**src/rtl/column_reducer_pkg.sv**
```systemverilog
// rtl/column_reducer_pkg.sv - shared definitions for the column reducer datapath
package column_reducer_pkg;

    localparam int NUM_SIZE = 16;
    localparam int AGG_OP_W = 2;

    typedef enum logic [AGG_OP_W-1:0] {
        AGG_SUM   = 2'd0,
        AGG_MIN   = 2'd1,
        AGG_MAX   = 2'd2,
        AGG_COUNT = 2'd3
    } agg_op_t;

    typedef enum logic [1:0] {
        IDLE  = 2'd0,
        ACCUM = 2'd1,
        HOLD  = 2'd2
    } reducer_state_t;

endpackage

```
**src/rtl/column_reducer_reduce_step.sv**
```systemverilog
// rtl/column_reducer_reduce_step.sv - combinational accumulate step; SUM clamps instead of wrapping when SATURATE_EN is defined
module reduce_step
    import column_reducer_pkg::*;
#(
    parameter int ACC_W = NUM_SIZE + 16
) (
    input  logic [1:0]       op,
    input  logic [ACC_W-1:0] acc,
    input  logic [ACC_W-1:0] data,
    input  logic             cnt_sat,
    output logic [ACC_W-1:0] next_acc,
    output logic             ovf
);

    localparam logic [ACC_W-1:0] ACC_MAX = {1'b0, {(ACC_W-1){1'b1}}};
    localparam logic [ACC_W-1:0] ACC_MIN = {1'b1, {(ACC_W-1){1'b0}}};
    localparam logic [ACC_W-1:0] ACC_ONE = {{(ACC_W-1){1'b0}}, 1'b1};

    logic [ACC_W-1:0] sum;

    always_comb begin
        next_acc = acc;
        ovf      = 1'b0;
        sum      = acc + data;
        case (op)
            AGG_SUM: begin
                // operands agree in sign but the result does not: signed overflow
                ovf = (acc[ACC_W-1] == data[ACC_W-1]) && (sum[ACC_W-1] != acc[ACC_W-1]);
`ifdef SATURATE_EN
                if (ovf)
                    next_acc = acc[ACC_W-1] ? ACC_MIN : ACC_MAX;
                else
                    next_acc = sum;
`else
                next_acc = sum;
`endif
            end
            AGG_MIN:   next_acc = ($signed(data) < $signed(acc)) ? data : acc;
            AGG_MAX:   next_acc = ($signed(data) > $signed(acc)) ? data : acc;
            AGG_COUNT: next_acc = cnt_sat ? acc : acc + ACC_ONE;
            default:   next_acc = acc;
        endcase
    end

endmodule

```
**src/rtl/column_reducer.sv**
```systemverilog
// rtl/column_reducer.sv - reduces in_last-delimited groups to SUM/MIN/MAX/COUNT; SATURATE_EN selects clamping SUM
module column_reducer
    import column_reducer_pkg::*;
#(
    parameter int W     = NUM_SIZE,
    parameter int ACC_W = NUM_SIZE + 16,
    parameter int CNT_W = 16
) (
    input  logic             clk,
    input  logic             reset,
    input  logic [1:0]       agg_op,
    input  logic             in_valid,
    input  logic [W-1:0]     in_data,
    input  logic             in_last,
    output logic             in_ready,
    output logic             res_valid,
    input  logic             res_ready,
    output logic [ACC_W-1:0] res_data,
    output logic [CNT_W-1:0] res_count,
    output logic             res_ovf
);

    localparam logic [CNT_W-1:0] CNT_ONE = {{(CNT_W-1){1'b0}}, 1'b1};
    localparam logic [ACC_W-1:0] ACC_ONE = {{(ACC_W-1){1'b0}}, 1'b1};

    reducer_state_t   state;
    agg_op_t          op;
    logic [ACC_W-1:0] acc;
    logic [CNT_W-1:0] cnt;
    logic             ovf;

    logic [ACC_W-1:0] data_ext;
    logic [ACC_W-1:0] step_acc;
    logic             step_ovf;
    logic             cnt_sat;
    logic             beat;

    assign data_ext = ACC_W'($signed(in_data));
    assign cnt_sat  = (cnt == {CNT_W{1'b1}});
    assign beat     = in_valid && in_ready;

    reduce_step #(.ACC_W(ACC_W)) u_step (
        .op       (op),
        .acc      (acc),
        .data     (data_ext),
        .cnt_sat  (cnt_sat),
        .next_acc (step_acc),
        .ovf      (step_ovf)
    );

    always_ff @(posedge clk) begin
        if (reset) begin
            state     <= IDLE;
            op        <= AGG_SUM;
            acc       <= '0;
            cnt       <= '0;
            ovf       <= 1'b0;
            in_ready  <= 1'b0;
            res_valid <= 1'b0;
        end else begin
            case (state)
                IDLE: begin
                    in_ready <= 1'b1;
                    if (beat) begin
                        op  <= agg_op_t'(agg_op);
                        acc <= (agg_op_t'(agg_op) == AGG_COUNT) ? ACC_ONE : data_ext;
                        cnt <= CNT_ONE;
                        ovf <= 1'b0;
                        if (in_last) begin
                            state     <= HOLD;
                            in_ready  <= 1'b0;
                            res_valid <= 1'b1;
                        end else begin
                            state <= ACCUM;
                        end
                    end
                end
                ACCUM: begin
                    if (beat) begin
                        acc <= step_acc;
                        cnt <= cnt_sat ? cnt : cnt + CNT_ONE;
                        ovf <= ovf | step_ovf | cnt_sat;
                        if (in_last) begin
                            state     <= HOLD;
                            in_ready  <= 1'b0;
                            res_valid <= 1'b1;
                        end
                    end
                end
                HOLD: begin
                    if (res_ready) begin
                        state     <= IDLE;
                        res_valid <= 1'b0;
                        in_ready  <= 1'b1;
                    end
                end
                default: begin
                    state     <= IDLE;
                    in_ready  <= 1'b0;
                    res_valid <= 1'b0;
                end
            endcase
        end
    end

    assign res_data  = acc;
    assign res_count = cnt;
    assign res_ovf   = ovf;

endmodule

```
**config.mk**
```make
export PLATFORM = ihp-sg13g2
export DESIGN_NAME = column_reducer
export DESIGN_NICKNAME = d
export VERILOG_FILES = /design/src/rtl/column_reducer_pkg.sv /design/src/rtl/column_reducer_reduce_step.sv /design/src/rtl/column_reducer.sv
export SDC_FILE = /design/constraint.sdc
export NUM_CORES = 1
export LEC_CHECK = 0
export ABC_AREA = 1
export CORE_MARGIN = 22
export CORE_UTILIZATION = 30
export CTS_CLUSTER_DIAMETER = 50
export DETAILED_ROUTE_END_ITERATION = 6
export DONT_BUFFER_PORTS = 1
export PLACE_DENSITY_LB_ADDON = 0.3
export SLEW_MARGIN = 0
export SYNTH_ARGS = -nofsm -noshare
export SYNTH_HDL_FRONTEND = slang
export SYNTH_SLANG_ARGS = --single-unit
```
**constraint.sdc**
```tcl
create_clock -name clk -period 9.05 [get_ports clk]
set_clock_uncertainty 0.05 [all_clocks]
set_input_delay 2.2625 -clock clk [delete_from_list [all_inputs] [get_ports clk]]
set_output_delay 2.2625 -clock clk [all_outputs]
set_load 0.01 [all_outputs]
```
==> run metrics, run 1 <==
status finished, final reports clean; global placer's final weighted congestion 0.503; Leak 1430 nW; Worst Path Max Fanout 4; hold_sp res_count[11]; Routed Antenna Nets 0; Synth Instances 893; I/O Pins 74; CP dominant cell by count nand2_1; r2r worst-path depth 35; GR Overflow Total 0; residual DRC count 0; pwr dens ~70 mW/mm^2; diode count 0; core area 0.0332 mm^2; largest net degree at the start of global routing 34; Peak supply drop 1.14 mV; Slew Viols, Final 0; Root Driver buf_8; Hold EP res_count[11]; routed wire length per instance 25.1 um; die area between 0.05 and 0.06 mm^2; vias in the first global route roughly 5500; overall routing resource usage 0.0615; Pre-Repair DR Iteration Count 4; Crit. End Element flip-flop; RSZ-0062 raised after global routing no; Routed WL 23700 um; commonest non-fill, non-tap cell in the layout nand2_1; pre-CTS WS approximately 4.2 ns; Crit Reg-Reg Startpoint res_count[1]; TritonCTS clock tree done; Post-CTS Repair Setup Buffers 0; Fill cells between 2000 and 2500; final core occ 0.309; Rel. slew slack 0.869; Die Ht roughly 230 um; Yosys warning count 1; Mapped Avg Cell Area 11.3 um^2; clock buffer depth 2; area share of the largest cell type after synthesis 0.268; fin crit share 0.518; min-delay worst type flip-flop to flip-flop; setup slack after layout 4.36 ns; required time of the critical path 9.06 ns; IO Port Bufs 0; CP peak stage delay 0.16 ns; CP arrival approximately 4.7 ns; CP max stage cell o21ai_1; endpoints failing hold 0; Clock transition at path regs 0.04 ns; hold path depth 2; cts bufs inserted 9; tap cells 0; slack of the worst reg-to-reg path 5.80 ns; via count about 5600; setup TNS after final layout 0 ns; Multi-input gate area 0.00591 mm^2; NumNets Final 968; Starting DRT DRC Count between 200 and 250; Achievable Freq about 210 MHz; max-fanout violation count 0; Worst Tran Pin Value about 0.33 ns; Synth Register Bits 55; Max-cap violations 0; initial antenna violation count 0; H-tree depth reported by CTS 3; critical setup path kind primary input to flip-flop; sequential share of the synthesized area 0.268; Clock Sinks 55; PostCTS Resize Cnt 0; register area about 0.0027 mm^2; largest cells by area after synthesis dfrbpq_1 (27%), a21oi_1 (11%), nand2_1 (9.8%), o21ai_1 (7.7%), inv_1 (6.6%); most frequent cells in the layout nand2_1 (136), inv_1 (123), a21oi_1 (117), nor2_1 (87), o21ai_1 (86); CP Launch Type primary input; largest area contributor in the netlist dfrbpq_1; first-pass GRT wire length 36200 um; Post-DP HPWL 19300 um; min cycle time layout around 4.7 ns; latest clock arrival within the worst-skew pair 0.19 ns; final setup vio count 0; num rows 48; hold_buf cts 0; initial core utilization 0.303; synth unique cells 34; worst reg2reg endpoint res_data[12]; synthesized area slightly above 0.01 mm^2; Die Wd 227 um; Hold Slack roughly 0.29 ns; fraction of layout cells with a size suffix above 1 0.0805; Vias/cell 5.90; P&R area growth vs syn 1.82%
-- worst max-delay path by stage --
| stage | slack [ns] | from | cells after the start | to |
|---|---|---|---|---|
| 6_report | 4.36 | in_data[0] | 34 | res_data[28] |
| 5_1_grt | 4.06 | in_data[0] | 35 | res_data[28] |
| 4_1_cts | 4.39 | in_data[0] | 34 | res_data[28] |
| 3_5_place_dp | 4.18 | in_data[0] | 34 | res_data[28] |
| 3_3_place_gp | 4.26 | in_data[0] | 34 | res_data[28] |
| 2_1_floorplan | 4.54 | in_data[0] | 33 | res_data[27] |
-- cell families (layout without fill, tap and decap cells) --
group,count (synthesis),after routing,synth area share
xor+xnor,23,23,0.0332
buf+inv,185,182,0.145
other cells,1,55,0.000721
simple gates,396,396,0.332
compound gates,233,233,0.222
flops,55,55,0.268
-- Yosys cell counts, drive strengths merged --
cell type,n
nand2,161
inv,137
a21oi,122
nor2,103
o21ai,86
nand3,67
dfrbpq,55
buf,48
nor3,25
xor2,14
a221oi,10
a22oi,10
nor4,10
xnor2,9
nor2b,7
nand4,6
a21o,5
and2,5
nand2b,5
nand3b,5
or2,2
tiehi,1
-- metal layers --
metal,routed length [um],track usage,vias to the layer above
Metal1,-,-,3005
Metal2,11300,0.135,2462
Metal3,11600,0.111,97
Metal4,748,0.00205,2
Metal5,22,0,-
-- flip-flops by register name (all words and copies together), names as in the netlist --
signal and count:
res_data 32, res_count 16, in_ready 1, op 2
state 2, res_valid 1, res_ovf 1
-- cell type report --
class | instances | share of cell area
clock buffers | 9 | 0.0207
clock inverters | 1 | 0.000531
inverters | 137 | 0.0761
multi-input cells | 652 | 0.576
flip-flops and latches | 55 | 0.263
tie cells | 55 | 0.0389
repair buffers | 35 | 0.0248
-- metrics by stage --
step / total power, mW / cells / area, um^2
3_5_place_dp: 0.579 / 934 / 10000
5_1_grt: 0.761 / 944 / 10300
3_3_place_gp: 0.578 / 934 / 10000
6_report: 0.716 / 944 / 10300
4_1_cts: 0.723 / 944 / 10300
2_1_floorplan: 0.547 / 947 / 10500
-- report_power, final --
part / switching (mW) / internal, mW / total, mW
clock network: 0.0661 / 0.0737 / 0.141
registers: 0.0301 / 0.358 / 0.388
logic: 0.123 / 0.0626 / 0.186
total: 0.220 / 0.495 / 0.716
-- critical path, delay by kind of cell --
kind               cells  cell delay (ns)
AOI/OAI and AO/OA      3             0.30
and+or+nand+nor       31             2.11
Note: power is estimated with default switching activity, not from simulation.
==> run 2, diff against run 1 <==
==> constraint.sdc (replaced) <==
create_clock -name clk -period 4.09 [get_ports clk]
set_clock_uncertainty 0.05 [all_clocks]
set_input_delay 1.0225 -clock clk [delete_from_list [all_inputs] [get_ports clk]]
set_output_delay 1.0225 -clock clk [all_outputs]
set_load 0.01 [all_outputs]
==> run metrics, run 2 (synthesized netlist as in run 1, its figures left out) <==
num rows 48 (unchanged); status finished, final reports clean; diode count 0 (unchanged); CP Launch Type primary input; largest net degree at the start of global routing 34 (unchanged); tap cells 0 (unchanged); number of flip-flops under the largest register name 32 (unchanged); GR Overflow Total 0 (unchanged); Leak 1440 nW (+0.21%); clock buffer depth 2 (unchanged); pre-CTS WS 0.496 ns (-3.68 ns); Slew Viols, Final 0 (unchanged); max-fanout violation count 0 (unchanged); I/O Pins 74 (unchanged); Clock Sinks 55 (unchanged); Max-cap violations 0 (unchanged); GRT Metal4 Usage 0 (-0.00205); overall routing resource usage 0.0627 (+0.00120); setup slack after layout 0.665 ns (-3.70 ns); final setup vio count 0 (unchanged); hold_buf cts 0 (unchanged); Metal2 GRT Util 0.143 (+0.00762); Rel. slew slack 0.886 (+0.0170); most frequent cells in the layout nand2_1 (136), inv_1 (123), a21oi_1 (117), nor2_1 (87), o21ai_1 (86); Multi-input gate area 0.00591 mm^2 (unchanged); NumNets Final 969 (+0.10%); PostCTS Resize Cnt 0 (unchanged); DP Cell Count 935 (+0.11%); initial antenna violation count 0 (unchanged); commonest non-fill, non-tap cell in the layout nand2_1; Fill cells 2363 (-1.1%); Achievable Freq 292 MHz; vias in the first global route 5572 (+2.1%); Peak supply drop 3.63 mV (+220%); CP peak stage delay 0.16 ns (about the same); Clock transition at path regs 0.03 ns (about the same); fraction of layout cells with a size suffix above 1 0.0825 (+0.00203); CP arrival 3.43 ns (-1.27 ns); IO Port Bufs 0 (unchanged); Routed WL 24200 um (+2.3%); TritonCTS clock tree done; latest clock arrival within the worst-skew pair 0.19 ns (about the same); H-tree depth reported by CTS 3 (unchanged); initial core utilization 0.303 (unchanged); critical setup path kind primary input to flip-flop; setup TNS after final layout 0 ns (unchanged); RSZ-0062 raised after global routing no; core area 0.0332 mm^2 (unchanged); required time of the critical path 4.10 ns (-4.96 ns); overall power 1.58 mW (+120%); Post-DP HPWL 19400 um (+0.63%); Worst Tran Pin Value 0.286 ns (-0.0426 ns); Crit. End Element flip-flop; register area 0.00269 mm^2 (unchanged); Starting DRT DRC Count 253 (+2.8%); Routed Antenna Nets 0 (unchanged); Vias/cell 5.97 (+1.2%); cts bufs inserted 9 (unchanged); first-pass GRT wire length 37000 um (+2.2%); residual DRC count 0 (unchanged); Post-CTS Repair Setup Buffers 0 (unchanged); grt peak-use layer Metal2; routed wire length per instance 25.6 um (+2.2%); endpoints failing hold 0 (unchanged); Die Ht 227 um (unchanged); via count 5637 (+1.3%); global placer's final weighted congestion 0.506 (+0.46%); Die Wd 227 um (unchanged); P&R area growth vs syn 1.93%; Final Instance Count excl. Fillers 945 (+0.11%); Metal3 usage 0.111 (about the same); die area 0.0516 mm^2 (unchanged); CP dominant cell by count nand2_1; fin crit share 0.837; Worst Path Max Fanout 4 (unchanged); min cycle time layout 3.42 ns; min-delay worst type flip-flop to flip-flop; Pre-Repair DR Iteration Count 5 (+1); Root Driver buf_8; Hold Slack 0.295 ns (+0.00114 ns); pwr dens 154 mW/mm^2 (+120%); CP max stage cell o21ai_1
-- run 2: critical path, delay by kind of cell --
family	cells	cell delay [ns]
compound gates	5	0.58
xor+xnor	1	0.11
buf+inv	1	0.06
simple gates	26	1.63
-- run 2: metrics by stage --
stage	util	cell area (um^2)
2_1_floorplan	-	10500
3_3_place_gp	0.303	10000
3_5_place_dp	0.303	10000
4_1_cts	0.309	10300
5_1_grt	0.309	10300
6_report	0.309	10300
-- run 2: where the power goes --
group | internal [mW] | total (mW) | switching, mW
Clock | 0.163 | 0.308 | 0.144
Combinational | 0.139 | 0.417 | 0.278
Sequential | 0.793 | 0.859 | 0.0656
Total | 1.10 | 1.58 | 0.487
-- run 2: path summary, 6_finish.rpt --
kind | startpoint | endpoint | slack [ns] | cells after the start
worst min register to register | res_count[12] | res_count[12] | 0.29 | 2
worst min-delay path | res_count[12] | res_count[12] | 0.29 | 2
worst max register to register | res_count[1] | res_data[29] | 0.71 | 35
worst max-delay path | in_data[0] | res_data[27] | 0.67 | 33
-- run 2: cell type report --
type | instances | share of cell area
inverter | 137 | 0.0760
sequential | 55 | 0.263
clock buffer | 9 | 0.0207
clock inverter | 1 | 0.000530
tie | 55 | 0.0389
timing repair buffer | 36 | 0.0258
multi-input combinational | 652 | 0.576
-- run 2: layer usage --
layer	routed length [um]	vias up
Metal1	-	3012
Metal2	11900	2546
Metal3	11800	79
Metal4	507	0
Metal5	0	-
==> run 3, diff against run 2 <==
==> constraint.sdc (replaced) <==
create_clock -name clk -period 3.5 [get_ports clk]
set_clock_uncertainty 0.05 [all_clocks]
set_input_delay 0.875 -clock clk [delete_from_list [all_inputs] [get_ports clk]]
set_output_delay 0.875 -clock clk [all_outputs]
set_load 0.01 [all_outputs]
==> run metrics, run 3 (synthesized netlist as in run 1, its figures left out) <==
Starting DRT DRC Count 303 (+20%); switching power 580 uW (+19%); Root Driver buf_8; NumNets Final 988 (+2.0%); GR Overflow Total 0 (unchanged); setup TNS after final layout 0 ns (unchanged); Non-Filler Cell Area, Final 0.0104 mm^2 (+1.7%); cts bufs inserted 9 (unchanged); core area 0.0332 mm^2 (unchanged); placed inst area 0.0101 mm^2 (+0.36%); TritonCTS clock tree done; status finished, final reports clean; fraction of layout cells with a size suffix above 1 0.0934 (+0.0108); critical setup path kind primary input to flip-flop; CP peak stage delay 0.18 ns (+0.02 ns); largest net degree at the start of global routing 34 (unchanged); CP Launch Type primary input; switching share of total power 0.310 (+0.00265); Hold Slack 0.293 ns (-0.00210 ns); Rel. slew slack 0.884 (-0.00131); global placer's final weighted congestion 0.511 (+1.0%); Flop pwr share 0.535 (-0.007); min cycle time layout 3.22 ns; hold_buf cts 0 (unchanged); routed wire length per instance 25.2 um (-1.7%); Routed WL 24300 um (+0.25%); cell-internal power 1.29 mW (+18%); pre-CTS WS 0.0397 ns (-0.457 ns); Die Ht 227 um (unchanged); Leak 1440 nW (about the same); Max-cap violations 0 (unchanged); Post-DP HPWL 19500 um (+0.52%); register area 0.00270 mm^2 (about the same); number of flip-flops under the largest register name 32 (unchanged); fin crit share 0.921; Fill cells 2324 (-1.7%); Vias/cell 6.01 (+0.67%); overall routing resource usage 0.0629 (+0.000225); initial core utilization 0.303 (unchanged); first-pass GRT wire length 37200 um (+0.43%); RSZ-0062 raised after global routing yes; most frequent cells in the layout nand2_1 (130), inv_1 (122), a21oi_1 (117), nor2_1 (87), o21ai_1 (86); Worst Tran Pin Value 0.290 ns (+0.00328 ns); Clock Sinks 55 (unchanged); WL Metal2 11500 um (-3.7%); Comb pwr share 0.268 (+0.005); die area 0.0516 mm^2 (unchanged); required time of the critical path 3.52 ns (-0.58 ns); Pre-Repair DR Iteration Count 4 (-1); I/O Pins 74 (unchanged); pwr dens 179 mW/mm^2 (+16%); tap cells 0 (unchanged); via count 5789 (+2.7%); clock power share 0.197 (+0.003); endpoints failing hold 0 (unchanged); Metal4 routed WL 884 um (+74%); Clock transition at path regs 0.03 ns (about the same); Achievable Freq just over 300 MHz; DR WL Metal3 11900 um (+0.84%); residual DRC count 0 (unchanged); Multi-input gate area 0.00593 mm^2 (+0.37%); CP dominant cell by count nand2_2; max-fanout violation count 0 (unchanged); clock buffer depth 2 (unchanged); setup slack after layout 0.278 ns (-0.387 ns); Crit. End Element flip-flop; IO Port Bufs 0 (unchanged); H-tree depth reported by CTS 3 (unchanged); vias in the first global route 5654 (+1.5%); Slew Viols, Final 0 (unchanged); Routed Antenna Nets 0 (unchanged); CP arrival 3.24 ns (-0.19 ns); overall power 1.87 mW (+18%); min-delay worst type flip-flop to flip-flop; diode count 0 (unchanged); CP max stage cell o21ai_1; initial antenna violation count 0 (unchanged); num rows 48 (unchanged); latest clock arrival within the worst-skew pair 0.19 ns (about the same); commonest non-fill, non-tap cell in the layout nand2_1; Peak supply drop 2.11 mV (-42%); P&R area growth vs syn 3.62%; Worst Path Max Fanout 4 (unchanged); Die Wd 227 um (unchanged); final setup vio count 0 (unchanged)
==> run 3: cell types whose count changed in the layout (fill, tap and decap cells not counted), sizes merged <==
cell | before | now
buf | 45 | 64
==> run 3: metal layers <==
| metal | vias up | GRT usage | share of wire |
|---|---|---|---|
| Metal1 | 3044 | - | - |
| Metal2 | 2592 | 0.141 | 0.47 |
| Metal3 | 150 | 0.112 | 0.49 |
| Metal4 | 3 | 0.00120 | 0.036 |
| Metal5 | - | 0 | 0.0010 |
==> run 3: metrics by stage <==
step                cells   util
floorplan             947      -
detailed placement    940  0.304
finish                964  0.314
global route          964  0.314
CTS                   950  0.310
global placement      940  0.304
==> run 3: layout make-up <==
cell class | count | share of cell area
clock inverter | 1 | 0.000522
timing repair buffer | 55 | 0.0393
multi-input combinational | 652 | 0.568
inverter | 137 | 0.0749
tie | 55 | 0.0383
sequential | 55 | 0.258
clock buffer | 9 | 0.0203
==> run 3: power groups by stage <==
stage	Sequential [mW]	Combinational (mW)	Clock, mW
final	1.00	0.501	0.368
after global routing	1.01	0.568	0.400
after CTS	1.01	0.487	0.380
after detailed placement	1.02	0.484	0
after global placement	1.02	0.486	0
after floorplan	0.975	0.439	0
==> run 3: critical path: cells and delay by family <==
| family | cells | cell delay [ns] |
|---|---|---|
| AO/OA/AOI/OAI | 5 | 0.61 |
| AND/OR/NAND/NOR | 25 | 1.74 |
==> run 3: worst paths after layout <==
| kind | start | end | slack [ns] | cells past startpoint |
|---|---|---|---|---|
| setup / recovery | in_data[0] | res_data[24] | 0.28 | 30 |
| hold reg to reg | res_count[11] | res_count[11] | 0.29 | 2 |
| setup reg to reg | res_data[1] | res_data[31] | 0.36 | 40 |
| hold / removal | res_count[11] | res_count[11] | 0.29 | 2 |
==> run 3: what timing repair did <==
action,4_1_cts,5_1_grt
gates resized for setup,0,12
setup endpoints to repair,0,18
setup buffers,0,14
